$ cat src/rtl/spi_flash_fetch_ctrl.sv
// spi_flash_fetch_ctrl: turns CPU read requests into SPI flash READ transactions,
// keeping sequential instruction fetches open as a continued stream.
module spi_flash_fetch_ctrl #(
    parameter logic [7:0] READ_CMD = 8'h03,
    parameter int         TIMEOUT  = 8191
) (
    input  logic        clk,
    input  logic        rst,
    input  logic        req_valid,
    output logic        req_ready,
    input  logic [23:0] req_addr,
    input  logic        req_is_instr,
    output logic        rsp_valid,
    output logic [31:0] rsp_rdata,
    output logic        rsp_err,
    output logic        spi_start,
    output logic        spi_stop,
    output logic        spi_cont,
    output logic        spi_write_enable,
    output logic        spi_is_instr,
    output logic [31:0] spi_cmd_addr,
    output logic [5:0]  spi_data_len,
    output logic [31:0] spi_data_in,
    input  logic [31:0] spi_data_out,
    input  logic        spi_done
);
    localparam logic [1:0] RST_STOP = 2'd0, IDLE = 2'd1, START = 2'd2, WAIT = 2'd3;
    localparam int TW = $clog2(TIMEOUT + 1);
    logic [1:0]    state;
    logic          stream_ok;
    logic [23:0]   next_addr;
    logic          spi_done_q;
    logic [TW-1:0] timer;
    logic          done_edge;
    logic [22:0]   inc;
    assign done_edge        = spi_done && !spi_done_q;
    // Word address of the current transaction plus one; bit 22 flags a wrap past 0xFFFFFC.
    assign inc              = {1'b0, spi_cmd_addr[23:2]} + 23'd1;
    assign req_ready        = state == IDLE;
    assign spi_write_enable = 1'b0;
    assign spi_data_len     = 6'd32;
    assign spi_data_in      = 32'd0;
    always_ff @(posedge clk) begin
        if (rst) begin
            state        <= RST_STOP;
            stream_ok    <= 1'b0;
            next_addr    <= 24'd0;
            spi_done_q   <= 1'b0;
            timer        <= '0;
            rsp_valid    <= 1'b0;
            rsp_rdata    <= 32'd0;
            rsp_err      <= 1'b0;
            spi_start    <= 1'b0;
            spi_stop     <= 1'b0;
            spi_cont     <= 1'b0;
            spi_is_instr <= 1'b0;
            spi_cmd_addr <= {READ_CMD, 24'h0};
        end else begin
            spi_done_q <= spi_done;
            rsp_valid  <= 1'b0;
            spi_start  <= 1'b0;
            spi_stop   <= 1'b0;
            spi_cont   <= 1'b0;
            timer      <= '0;
            case (state)
                RST_STOP: begin
                    spi_stop <= 1'b1;
                    state    <= IDLE;
                end
                IDLE: if (req_valid) begin
                    spi_cmd_addr <= {READ_CMD, req_addr[23:2], 2'b00};
                    spi_is_instr <= req_is_instr;
                    if (req_is_instr && stream_ok && req_addr[23:2] == next_addr[23:2]) begin
                        spi_cont <= 1'b1;
                        state    <= WAIT;
                    end else if (stream_ok) begin
                        spi_stop  <= 1'b1;
                        stream_ok <= 1'b0;
                        state     <= START;
                    end else begin
                        spi_start <= 1'b1;
                        state     <= WAIT;
                    end
                end
                START: begin
                    spi_start <= 1'b1;
                    state     <= WAIT;
                end
                default: if (done_edge) begin
                    rsp_valid <= 1'b1;
                    rsp_rdata <= {spi_data_out[7:0], spi_data_out[15:8], spi_data_out[23:16], spi_data_out[31:24]};
                    rsp_err   <= 1'b0;
                    stream_ok <= spi_is_instr && !inc[22];
                    next_addr <= spi_is_instr ? {inc[21:0], 2'b00} : next_addr;
                    state     <= IDLE;
                end else if (timer == TW'(TIMEOUT)) begin
                    spi_stop  <= 1'b1;
                    rsp_valid <= 1'b1;
                    rsp_err   <= 1'b1;
                    rsp_rdata <= 32'd0;
                    stream_ok <= 1'b0;
                    state     <= IDLE;
                end else begin
                    timer <= timer + 1'b1;
                end
            endcase
        end
    end
endmodule
$ cat config.mk
export PLATFORM = ihp-sg13g2
export DESIGN_NAME = spi_flash_fetch_ctrl
export DESIGN_NICKNAME = d
export VERILOG_FILES = /design/src/rtl/spi_flash_fetch_ctrl.sv
export SDC_FILE = /design/constraint.sdc
export NUM_CORES = 1
export LEC_CHECK = 0
export ABC_CLOCK_PERIOD_IN_PS = 1600
export BUFFER_PORTS_ARGS = -buffer_cell sg13g2_buf_2
export CAP_MARGIN = 0
export CORE_AREA = 24 24 172 146
export DETAILED_ROUTE_END_ITERATION = 6
export DIE_AREA = 0 0 196 170
export GPL_TIMING_DRIVEN = 1
export PLACE_DENSITY = 0.86
export SKIP_CTS_REPAIR_TIMING = 1
export SLEW_MARGIN = 5
export SYNTH_ARGS = -nofsm -noshare
export SYNTH_HDL_FRONTEND = slang
export SYNTH_SLANG_ARGS = --single-unit
$ cat constraint.sdc
create_clock -name clk -period 1.6 [get_ports clk]
set_input_delay 0.32 -clock clk [delete_from_list [all_inputs] [get_ports clk]]
set_output_delay 0.32 -clock clk [all_outputs]
set_load 0.05 [all_outputs]
==> After elaboration in Yosys (flattened, before gate mapping) <==
Index checks and enable logic that the tools add are counted.
{ "word_totals": {"mem_count": 0, "rom_bits": 0, "latchBits": 0, "in_bits": 61, "ff_bits": 99, "mem_bits_rw": 0} }
{ "classes": {"muxes": 27, "n_shift": 0, "n_lt_le_gt_ge": 0, "add_sub_neg": 2, "mul": 0, "eq_ne": 6, "n_reduce_logical": 20, "n_bitwise": 4, "n_div": 0} }
{ "ops": {"columns": ["operator", "count"], "rows": [
  ["2-to-1 mux 32 bit", 2],
  ["adder 22 x 1 -> 23 bit (second input constant)", 1],
  ["equality test 22 bit", 1],
  ["2-to-1 mux 1 bit", 18],
  ["adder 13 x 1 -> 13 bit (second input constant)", 1],
  ["equality test 13 bit (second input constant)", 1],
  ["2-to-1 mux 2 bit", 3],
  ["one-hot mux 2 bit (3 select lines)", 1],
  ["AND reduction 2 bit", 3],
  ["OR reduction 3 bit", 2],
  ["OR reduction 6 bit", 1],
  ["nonzero test 5 bit", 1],
  ["logical AND 1 bit", 4],
  ["!= test 2 bit (second input constant)", 2],
  ["NOT 1 bit", 4],
  ["one-hot mux 1 bit (2 select lines)", 2],
  ["AND reduction 4 bit", 1],
  ["OR reduction 4 bit", 1],
  ["one-hot mux 1 bit (3 select lines)", 1],
  ["AND reduction 3 bit", 1],
  ["nonzero test 3 bit", 1],
  ["equality test 2 x 1 -> 1 bit (second input constant)", 1],
  ["equality test 2 bit (second input constant)", 1],
  ["logical NOT 1 bit", 2],
  ["3 further kinds", 3]
]} }

==> Longest topological paths before layout <==
Gate-level depths: netlist (run 1).
{ "logic_depth": {"ltp_word": 5, "ltp_mapped": 8, "depth_no_buf": 5} }

==> Worst setup path before layout (run 1) <==
OpenSTA, ideal clock, no wires.
{ "synth_path": {"path_type": "register -> register", "start": "register spi_cmd_addr[3]", "end": "register next_addr[23]", "synth_period_minus_slack_ps": 1404, "n_path_buf": 2, "setup_ps": 125, "path_stages_with_launch": 8, "t_arrival_ps": 1279, "slack_ps": 196, "required_time_ps": 1475, "path_cell_list": "dfrbpq_1 > buf_8 > nand4_1 > nor3_2 > buf_8 > and4_1 > xnor2_1 > a21oi_1"} }
{ "synth_between": {"elab_chain_len": 1} }
{ "synth_rtl": {"columns": ["item", "line", "source"], "rows": [
  ["start, declared", "21", "output logic [31:0] spi_cmd_addr,"],
  ["start signal, assigned", "57", "spi_cmd_addr <= {READ_CMD, 24'h0};"],
  ["start signal, assigned", "71", "spi_cmd_addr <= {READ_CMD, req_addr[23:2], 2'b00};"],
  ["adder 22 x 1 -> 23 bit", "38", "assign inc = {1'b0, spi_cmd_addr[23:2]} + 23'd1;"],
  ["end signal, assigned", "94", "next_addr <= spi_is_instr ? {inc[21:0], 2'b00} : next_addr;"],
  ["end, declared", "31", "logic [23:0] next_addr;"]
]} }
Every way passes these cells.
A chain may end at the register's enable or synchronous reset.

==> Final worst setup path (run 1) <==
{ "layout_path": {"start": "register timer[5]", "end": "register rsp_rdata[27]"} }
{ "layout_between": {"elab_chain_len": 3} }
{ "layout_rtl": {"columns": ["item", "line", "source"], "rows": [
  ["start, declared", "33", "logic [TW-1:0] timer;"],
  ["start signal, assigned", "104", "timer <= timer + 1'b1;"],
  ["equality test 13 bit", "96", "end else if (timer == TW'(TIMEOUT)) begin"],
  ["nonzero test 2 bit (no line)", null, null],
  ["AND reduction 2 bit (no line)", null, null],
  ["end signal, assigned", "91", "rsp_rdata <= {spi_data_out[7:0], spi_data_out[15:8], spi_data_out[23:16], spi_data_out[31:24]};"],
  ["end, declared", "14", "output logic [31:0] rsp_rdata,"]
]} }
Every way passes these cells.

==> metrics.md, run 1 <==
| Metric | Value |
|---|---|
| Mapped cell area | 0.00898 mm² |
| Well tap count | 0 |
| CP delay by family, top | simple AND/OR/NAND/NOR gates |
| Max-fanout violation count | 1 |
| Worst Tran Pin Value | 0.345 ns |
| Worst Path Max Fanout | 8 |
| Flops & latches, synth | 99 |
| DRT iter0 DRCs | 203 |
| Clock-pin slew on the worst setup and hold paths | around 0.03 ns |
| Vias in the first global route | around 4200 |
| Post-route ant nets | 0 |
| Final setup fails | 0 |
| Post-DP HPWL | roughly 17000 µm |
| Gr usage total | 0.0814 |
| Fin crit share | 0.902 |
| Final Hold Viols | 0 |
| Worst path required time | 1.77 ns |
| Leakage | approximately 440 nW |
| Status | finished with violations |
| Global-route wire length before repair | 30300 µm |
| Final Cell Area | ~0.011 mm² |
| Maximum vdd drop | 5.64 mV |
| Min Tclk post-route | between 1 and 1.5 ns |
| Power per cell area | approximately 540 mW/mm² |
| CTS H-tree depth | 4 |
| Critical path launch point type | flop |
| Warnings from Yosys | 1 |
| Ports | 171 |
| CP max stage delay | 0.27 ns |
| Max Cap Viol | 0 |
| Initial antenna violation count | 0 |
| Post-DR wirelength/cell | 26.1 µm |
| Largest net degree at the start of global routing | 17 |
| Max Slew Vio Count | 0 |
| Cells after Synth | 525 |
| Die span in x | 196 µm |
| Layout area overhead | 27.8% |
| Row cnt | 31 |
| CP arrival | about 1.6 ns |
| DIE HEIGHT | roughly 170 µm |
| Full die area | between 0.03 and 0.04 mm² |
| RSZ-0062 raised after global routing | no |
| Area post-placement | 0.0107 mm² |
| Fraction of layout cells with a size suffix above 1 | 0.179 |
| Total chip power | a little over 6 mW |
| TritonCTS clock tree | done |
| Rel. slew slack | 0.862 |
| Placed cell count | ~750 |
| Yosys cell types | 30 |
| DR vias | 4118 |
| Commonest non-fill, non-tap cell in the layout | buf_2 |
| Most frequent cells in the layout | buf_2 (119), tiehi (102), dfrbpq_1 (99), nor2_1 (66), nand2_1 (58) |
| Slowest CP cell | nor4_2 |
| Non-filler instance count after layout | about 780 |
| Total CTS buffers | 17 |
| Post-layout util | 0.663 |
| Failing checks | max-fanout violations |
| Max clock buf depth | 2 |
| Critical path endpoint category | flop |
| Drt first pass iters | 4 |
| Clock Skew | 0.00916 ns |
| WL final | 20400 µm |
| Synthesized area per cell | 17.1 µm² |
| RePlAce Congestion | 0.564 |
| Sequential share of the synthesized area | 0.540 |
| Critical path cell sequence | nand4_1 > nor4_2 > a21oi_2 > buf_1 > a22oi_1 > nor2_1 |
| Core Region | 0.0173 mm² |
| Nets | 832 |
| CP bufs+invs | 1 |
| Initial core utilization | 0.519 |
| Post-route DRC | 0 |
| Port bufs | approximately 120 |
| Congestion Overflow GR | 0 |
| Root Buffer Master | buf_8 |
| Worst hold path type | in -> reg |
| Ant diodes | 0 |
| Clock Sinks | 99 |
| Ys flop type | dfrbpq_1 |
| Skew-Pair Late Insertion Delay | 0.30 ns |
| Vias per cell | 5.27 |
| WS Path Type | reg -> reg |
| FMAX | 0.693 GHz |
| Setup TNS | 0 ns |
==> Yosys cell counts, types with 2 or more instances <==
| library cell | n | share of area |
|---|---|---|
| dfrbpq_1 | 99 | 0.54 |
| buf_1 | 72 | 0.058 |
| nor2_1 | 66 | 0.053 |
| nand2_1 | 58 | 0.047 |
| a21oi_1 | 43 | 0.043 |
| xnor2_1 | 36 | 0.058 |
| a22oi_1 | 32 | 0.039 |
| o21ai_1 | 17 | 0.017 |
| xor2_1 | 17 | 0.027 |
| nand3_1 | 13 | 0.013 |
| nand4_1 | 13 | 0.016 |
| nor3_1 | 10 | 0.010 |
| and4_1 | 6 | 0.0097 |
| a21o_1 | 5 | 0.0071 |
| and2_1 | 5 | 0.0050 |
| buf_8 | 4 | 0.011 |
| inv_1 | 4 | 0.0024 |
| nor2b_1 | 4 | 0.0040 |
| buf_16 | 3 | 0.015 |
| buf_2 | 3 | 0.0030 |
| nand2b_1 | 3 | 0.0030 |
| and3_1 | 2 | 0.0028 |
| nor4_1 | 2 | 0.0024 |
| nor4_2 | 2 | 0.0048 |
==> through the flow <==
step | hold WS, ns | setup slack, ns
3_5_place_dp | 0.283 | 0.165
3_3_place_gp | 0.279 | 0.251
2_1_floorplan | 0.272 | 0.196
4_1_cts | 0.183 | 0.123
5_1_grt | 0.178 | 0.00456
6_report | 0.198 | 0.158
==> worst register-to-register path, stage by stage, from the launching register on <==
cell and delay, ns:
dfrbpq_1 0.23, nand4_1 0.22, nor4_2 0.27, a21oi_2 0.22, buf_1 0.18, a22oi_1 0.13
nor2_1 0.07
==> worst paths after layout <==
kind,startpoint,endpoint,slack (ns),cells past startpoint
min reg2reg,rsp_err,rsp_err,0.29,2
min,spi_done,spi_done_q,0.20,2
max reg2reg,timer[5],rsp_rdata[27],0.16,6
max,timer[5],rsp_rdata[27],0.16,6
==> kinds of logic after synthesis <==
logic type / synth area share
other: 0.00162
xor gates and xnor gates: 0.0856
and+or+nand+nor: 0.176
DFF: 0.540
buffers and inverters: 0.0893
AOI/OAI and AO/OA: 0.108
==> registers in the layout (all words and copies together), names as in the netlist <==
| signal | cells |
|---|---|
| timer | 13 |
| spi_start | 1 |
| spi_cont | 1 |
| spi_cmd_addr | 22 |
| rsp_valid | 1 |
| spi_done_q | 1 |
| spi_stop | 1 |
| rsp_err | 1 |
| stream_ok | 1 |
| rsp_rdata | 32 |
| spi_is_instr | 1 |
| state | 2 |
| next_addr | 22 |
==> cell type report <==
type                    instances  area [µm²]
clock buffers                  17         749
multi-input cells             338        3320
fillers                       807        5840
clock inverters                13        70.8
inverters                       4        21.8
repair buffers                163        1400
tie cells                     148        1070
flip-flops and latches         99        4850
==> routing by layer <==
layer / wire length, µm / global-route usage
Metal4: 882 / 0.00215
Metal2: 11500 / 0.226
Metal3: 8000 / 0.112
Metal5: 0 / 0
==> where the power goes <==
| group | internal (mW) | switching, mW | total [mW] |
|---|---|---|---|
| Sequential | 3.41 | 0.0314 | 3.44 |
| Clock | 1.52 | 0.749 | 2.27 |
| Combinational | 0.111 | 0.343 | 0.454 |
| Total | 5.04 | 1.12 | 6.17 |
No activity file was read; power rests on OpenSTA's default activity.
==> run 2: changes to the inputs <==
--- a/config.mk
+++ b/config.mk
@@ -8,9 +8,9 @@
 export ABC_CLOCK_PERIOD_IN_PS = 1600
 export BUFFER_PORTS_ARGS = -buffer_cell sg13g2_buf_2
 export CAP_MARGIN = 0
-export CORE_AREA = 24 24 172 146
+export CORE_AREA = 18 18 166 140
 export DETAILED_ROUTE_END_ITERATION = 6
-export DIE_AREA = 0 0 196 170
+export DIE_AREA = 0 0 184 158
 export GPL_TIMING_DRIVEN = 1
 export PLACE_DENSITY = 0.86
 export SKIP_CTS_REPAIR_TIMING = 1
==> run 2 against run 1 <==
  * The flow still finishes with violations (max-fanout violations)
  * Wire length is 2.6% lower
  * Register-to-register slack got worse by 0.02 ns
  * First-iteration DRC count rose by 54%
  * Critical endpoint is now next_addr[14]
  * Power barely moved
  * Cell count grew 0.13%
  * Final area is 0.33% higher
  * Critical path depth stayed put
  * Combinational power hardly changed
  * Core utilization is 1.6 points lower
  * Non-clock buffer count rose by 1
  * Via count is 1.8% higher
==> metrics.md, run 2 (synthesized netlist as in run 1, its figures left out) <==
| Metric | Value |
|---|---|
| Fin crit share | 0.912 (was 0.902) |
| Initial antenna violation count | 0 (unchanged) |
| CTS H-tree depth | 4 (unchanged) |
| Root Buffer Master | buf_8 (unchanged) |
| Initial core utilization | 0.504 (was 0.519) |
| Worst Path Max Fanout | 8 (unchanged) |
| Hold WS | 0.200 ns (was 0.198 ns) |
| WS Path Type | reg -> reg (unchanged) |
| Post-layout util | 0.646 (was 0.663) |
| Area post-placement | 0.0107 mm² (about the same) |
| Final Cell Area | 0.0115 mm² (about the same) |
| Vias per cell | 5.35 (was 5.27) |
| RSZ-0062 raised after global routing | no (unchanged) |
| Pre-CTS WS | 0.169 ns (was 0.165 ns) |
| Well tap count | 0 (unchanged) |
| TritonCTS clock tree | done (unchanged) |
| Routed wl Metal4 | 946 µm (was 882 µm) |
| Metal3 WL | 7930 µm (was 8000 µm) |
| Placed cell count | 749 (was 752) |
| Metal2 Wirelength | 11000 µm (was 11500 µm) |
| Commonest non-fill, non-tap cell in the layout | buf_2 (unchanged) |
| Post-route ant nets | 0 (unchanged) |
| Nets | 833 (was 832) |
| Status | finished with violations (unchanged) |
| Ant diodes | 0 (unchanged) |
| Clock Skew | 0.00609 ns (was 0.00916 ns) |
| Seq pwr share | 0.559 (was 0.558) |
| Row cnt | 32 (was 31) |
| Clock-pin slew on the worst setup and hold paths | 0.03 ns (about the same) |
| Post-DR wirelength/cell | 25.4 µm (was 26.1 µm) |
| Power per cell area | 535 mW/mm² (was 537 mW/mm²) |
| Final Hold Viols | 0 (unchanged) |
| Die span in x | 184 µm (was 196 µm) |
| Ports | 171 (unchanged) |
| Switching pwr | 1.12 mW (about the same) |
| DRT iter0 DRCs | 312 (was 203) |
| FMAX | 0.686 GHz (was 0.693 GHz) |
| Critical path launch point type | flop (unchanged) |
| Most frequent cells in the layout | buf_2 (123), tiehi (102), dfrbpq_1 (99), nor2_1 (66), nand2_1 (58) (was buf_2 (119), tiehi (102), dfrbpq_1 (99), nor2_1 (66), nand2_1 (58)) |
| Non-filler instance count after layout | 783 (was 782) |
| Final WS setup | 0.141 ns (was 0.158 ns) |
| Drt first pass iters | 5 (was 4) |
| Global-route wire length before repair | 29900 µm (was 30300 µm) |
| Clock Sinks | 99 (unchanged) |
| Comb power frac | 0.073 (was 0.074) |
| Fraction of layout cells with a size suffix above 1 | 0.186 (was 0.179) |
| Internal power | 5.04 mW (about the same) |
| Core Region | 0.0178 mm² (was 0.0173 mm²) |
| Setup TNS | 0 ns (unchanged) |
| Clock Power Share | 0.368 (about the same) |
| Largest regs | rsp_rdata x32, next_addr x22, spi_cmd_addr x22 (unchanged) |
| Port bufs | 119 (unchanged) |
| WL final | 19900 µm (was 20400 µm) |
| Top Layer Used | Metal5 (was Metal4) |
| Total CTS buffers | 17 (unchanged) |
| Worst Tran Pin Value | 0.310 ns (was 0.345 ns) |
| Largest net degree at the start of global routing | 17 (unchanged) |
| CP arrival | 1.63 ns (was 1.61 ns) |
| Maximum vdd drop | 5.09 mV (was 5.64 mV) |
| Final setup fails | 0 (unchanged) |
| Largest register by flop count | rsp_rdata (unchanged) |
| Min Tclk post-route | 1.46 ns (was 1.44 ns) |
| Rel. slew slack | 0.876 (was 0.862) |
| Max Cap Viol | 0 (unchanged) |
| Critical path endpoint category | flop (unchanged) |
| Post-route DRC | 0 (unchanged) |
| RePlAce Congestion | 0.595 (was 0.564) |
| Worst hold path type | in -> reg (unchanged) |
| Worst path required time | 1.77 ns (about the same) |
| Congestion Overflow GR | 0 (unchanged) |
| Max-fanout violation count | 1 (unchanged) |
| Skew-Pair Late Insertion Delay | 0.29 ns (was 0.30 ns) |
| Full die area | 0.0291 mm² (was 0.0333 mm²) |
| DR vias | 4191 (was 4118) |
| Failing checks | max-fanout violations (unchanged) |
| Leakage | 467 nW (was 439 nW) |
| Post-DP HPWL | 15700 µm (was 17000 µm) |
| DIE HEIGHT | 158 µm (was 170 µm) |
| Total chip power | 6.16 mW (was 6.17 mW) |
| Max clock buf depth | 2 (unchanged) |
| Gr usage total | 0.0915 (was 0.0814) |
| Largest register FFs | 32 (unchanged) |
| Layout area overhead | 28.2% (was 27.8%) |
| Vias in the first global route | 4305 (was 4155) |
| Max Slew Vio Count | 0 (unchanged) |
| Sw Share | 0.182 (about the same) |
## run 2: changes by cell type in the layout (fill, tap and decap cells not counted)
cell,before,now
buf_1,44,39
buf_2,119,123
buf_4,0,1
buf_8,1,2
## run 2: path summary, 6_finish.rpt
| path | start | endpoint | slack [ns] | depth (start not counted) |
|---|---|---|---|---|
| worst max-delay path | spi_cmd_addr[2] | next_addr[14] | 0.14 | 6 |
| worst min-delay path | spi_done | spi_done_q | 0.20 | 2 |
| worst max register to register | spi_cmd_addr[2] | next_addr[14] | 0.14 | 6 |
| worst min register to register | rsp_err | rsp_err | 0.30 | 2 |
## run 2: layer usage
layer   vias up  global-route usage
Metal4        2             0.00575
Metal5        -                   0
Metal1     2156                   -
Metal3      140               0.132
Metal2     1893               0.244
## run 2: worst max-delay path: stages (launching register included)
cell	delay, ns
dfrbpq_1	0.26
nand4_1	0.25
nor3_2	0.26
buf_1	0.19
and4_1	0.20
xnor2_1	0.10
a21oi_1	0.08
## run 2: power by group through the flow
| stage | logic [mW] | registers [mW] | clock network [mW] |
|---|---|---|---|
| 2_1_floorplan | 0.276 | 3.53 | 0 |
| 5_1_grt | 0.486 | 3.45 | 2.39 |
| 3_5_place_dp | 0.434 | 3.48 | 0 |
| 3_3_place_gp | 0.428 | 3.47 | 0 |
| 4_1_cts | 0.437 | 3.44 | 2.29 |
| 6_report | 0.453 | 3.45 | 2.27 |
## run 2: layout make-up
class                   instances  area [µm²]
clock buffers                  17         749
clock inverters                13        70.8
fillers                       853        6300
inverters                       4        21.8
multi-input cells             338        3320
flip-flops and latches         99        4850
tie cells                     148        1070
repair buffers                164        1440
==> run 3: changes to the inputs <==
--- a/config.mk
+++ b/config.mk
@@ -5,7 +5,7 @@
 export SDC_FILE = /design/constraint.sdc
 export NUM_CORES = 1
 export LEC_CHECK = 0
-export ABC_CLOCK_PERIOD_IN_PS = 1600
+export ABC_CLOCK_PERIOD_IN_PS = 1650
 export BUFFER_PORTS_ARGS = -buffer_cell sg13g2_buf_2
 export CAP_MARGIN = 0
 export CORE_AREA = 18 18 166 140
==> constraint.sdc (replaced) <==
create_clock -name clk -period 1.65 [get_ports clk]
set_input_delay 0.33 -clock clk [delete_from_list [all_inputs] [get_ports clk]]
set_output_delay 0.33 -clock clk [all_outputs]
set_load 0.05 [all_outputs]
==> run 3 against run 2 <==
  * The flow still finishes with violations (max-fanout violations)
  * Highest routed layer is now Metal4
  * Clock power shrank 3%
  * Sequential share of layout area grew 0.10 points
  * First-iteration DRC count fell by 29%
  * Power down 2.9%
  * Critical path depth shrank 1
  * Largest power group unchanged
  * Via count shrank 1.2%
  * Global-route usage down 0.22 points
==> metrics.md, run 3 (synthesized netlist as in run 1, its figures left out) <==
| Metric | Value |
|---|---|
| Global-route wire length before repair | 29300 µm (was 29900 µm) |
| Largest register FFs | 32 (unchanged) |
| DIE HEIGHT | 158 µm (unchanged) |
| Largest register by flop count | rsp_rdata (unchanged) |
| Nets | 830 (was 833) |
| Post-route ant nets | 0 (unchanged) |
| Max clock buf depth | 2 (unchanged) |
| Root Buffer Master | buf_8 (unchanged) |
| Skew-Pair Late Insertion Delay | 0.30 ns (was 0.29 ns) |
| Reg2reg end | stream_ok (was next_addr[14]) |
| Seq. cell area | 0.00485 mm² (unchanged) |
| Final setup fails | 0 (unchanged) |
| RePlAce Congestion | 0.598 (was 0.595) |
| Leakage | 475 nW (was 467 nW) |
| Placed cell count | 750 (was 749) |
| Ant diodes | 0 (unchanged) |
| Clock Skew | 0.0113 ns (was 0.00609 ns) |
| Final Hold Viols | 0 (unchanged) |
| Max-fanout violation count | 1 (unchanged) |
| Slowest CP cell | nor3_2 (was dfrbpq_1) |
| Commonest non-fill, non-tap cell in the layout | buf_2 (unchanged) |
| CP bufs+invs | 0 (was 1) |
| DRT iter0 DRCs | 221 (was 312) |
| Post-DR wirelength/cell | 25.1 µm (was 25.4 µm) |
| Most frequent cells in the layout | buf_2 (124), tiehi (102), dfrbpq_1 (99), nor2_1 (66), nand2_1 (58) (was buf_2 (123), tiehi (102), dfrbpq_1 (99), nor2_1 (66), nand2_1 (58)) |
| Post-route DRC | 0 (unchanged) |
| Initial core utilization | 0.504 (unchanged) |
| Maximum vdd drop | 4.69 mV (was 5.09 mV) |
| Well tap count | 0 (unchanged) |
| Initial antenna violation count | 0 (unchanged) |
| Rel. slew slack | 0.869 (was 0.876) |
| Setup TNS | 0 ns (unchanged) |
| Worst Tran Pin Value | 0.329 ns (was 0.310 ns) |
| Failing checks | max-fanout violations (unchanged) |
| Critical path launch point type | flop (unchanged) |
| Worst path required time | 1.82 ns (was 1.77 ns) |
| Fraction of layout cells with a size suffix above 1 | 0.187 (was 0.186) |
| # fillers | 831 (was 853) |
| Drt first pass iters | 4 (was 5) |
| Post-DP HPWL | 15800 µm (was 15700 µm) |
| DR vias | 4142 (was 4191) |
| Critical path endpoint category | flop (unchanged) |
| Power per cell area | 521 mW/mm² (was 535 mW/mm²) |
| Ports | 171 (unchanged) |
| Status | finished with violations (unchanged) |
| Vias in the first global route | 4313 (was 4305) |
| CP delay by family, top | simple AND/OR/NAND/NOR gates (unchanged) |
| CP arrival | 1.61 ns (was 1.63 ns) |
| Hold endpoint | rsp_rdata[19] (was spi_done_q) |
| Layout area overhead | 27.9% (was 28.2%) |
| R2R depth | 5 (was 6) |
| Vias per cell | 5.31 (was 5.35) |
| Total chip power | 5.98 mW (was 6.16 mW) |
| WS Path Type | reg -> reg (unchanged) |
| Max Slew Vio Count | 0 (unchanged) |
| Congestion Overflow GR | 0 (unchanged) |
| Port bufs | 119 (unchanged) |
| Die span in x | 184 µm (unchanged) |
| Total CTS buffers | 17 (unchanged) |
| Clock Sinks | 99 (unchanged) |
| CP max stage delay | 0.32 ns (was 0.26 ns) |
| Multi-input gate area | 0.00332 mm² (unchanged) |
| Worst Path Max Fanout | 8 (unchanged) |
| Non-filler instance count after layout | 780 (was 783) |
| Worst hold path type | in -> reg (unchanged) |
| FMAX | 0.694 GHz (was 0.686 GHz) |
| TritonCTS clock tree | done (unchanged) |
| Gr usage total | 0.0893 (was 0.0915) |
| Clock-pin slew on the worst setup and hold paths | 0.03 ns (about the same) |
| Max Cap Viol | 0 (unchanged) |
| WL final | 19600 µm (was 19900 µm) |
| RSZ-0062 raised after global routing | no (unchanged) |
| FF-to-FF Start | spi_cmd_addr[4] (was spi_cmd_addr[2]) |
| Fin crit share | 0.873 (was 0.912) |
| Hold_sp | rst (was spi_done) |
| Full die area | 0.0291 mm² (unchanged) |
| CTS H-tree depth | 4 (unchanged) |
| Min Tclk post-route | 1.44 ns (was 1.46 ns) |
| Core Region | 0.0178 mm² (unchanged) |
| Largest net degree at the start of global routing | 17 (unchanged) |
| Critical path cell sequence | nand4_1 > nor3_2 > and4_1 > a21o_1 > o21ai_1 (was nand4_1 > nor3_2 > buf_1 > and4_1 > xnor2_1 > a21oi_1) |
| Flop2flop setup slack | 0.21 ns (was 0.14 ns) |
| Hold path cells | 2 (unchanged) |
| Row cnt | 32 (unchanged) |
| Largest regs | rsp_rdata x32, next_addr x22, spi_cmd_addr x22 (unchanged) |
[run 3: where the power goes]
group	internal [mW]	total (mW)	switching [mW]
logic	0.109	0.438	0.329
registers	3.31	3.34	0.0330
clock network	1.47	2.20	0.730
[run 3: layout make-up]
type,instances,area share
tie,148,0.0934
clock buffer,17,0.0652
timing repair buffer,161,0.123
inverter,4,0.00189
clock inverter,13,0.00616
multi-input combinational,338,0.289
sequential,99,0.422
[run 3: stage by stage]
stage	instance area [µm²]	setup WS, ns	utilization	hold WS (ns)
6_report	11500	0.210	0.645	0.209
4_1_cts	11500	0.222	0.645	0.194
5_1_grt	11500	0.107	0.645	0.186
2_1_floorplan	10000	0.246	-	0.272
3_3_place_gp	10700	0.295	0.599	0.290
3_5_place_dp	10700	0.244	0.599	0.289
[run 3: worst max-delay path by stage]
stage	startpoint	endpoint	slack, ns	cells past startpoint
after floorplan	spi_cmd_addr[3]	next_addr[23]	0.25	7
final	spi_cmd_addr[4]	stream_ok	0.21	5
after detailed placement	timer[4]	rsp_rdata[11]	0.24	6
after global routing	spi_cmd_addr[4]	next_addr[23]	0.11	5
after global placement	timer[4]	rsp_rdata[2]	0.30	6
after CTS	spi_cmd_addr[4]	next_addr[23]	0.22	5
[run 3: worst register-to-register path, delay by kind of cell, from the launching register on]
kind	cells	stage delay (ns)
simple gates	3	0.86
flops	1	0.26
compound gates	2	0.18
[run 3: routing by layer]
layer   global-route usage  vias up  wire length [µm]
Metal5                   0        -                 0
Metal4             0.00399        0               854
Metal3               0.133      126              7900
Metal2               0.234     1861             10800
Metal1                   -     2155                 -
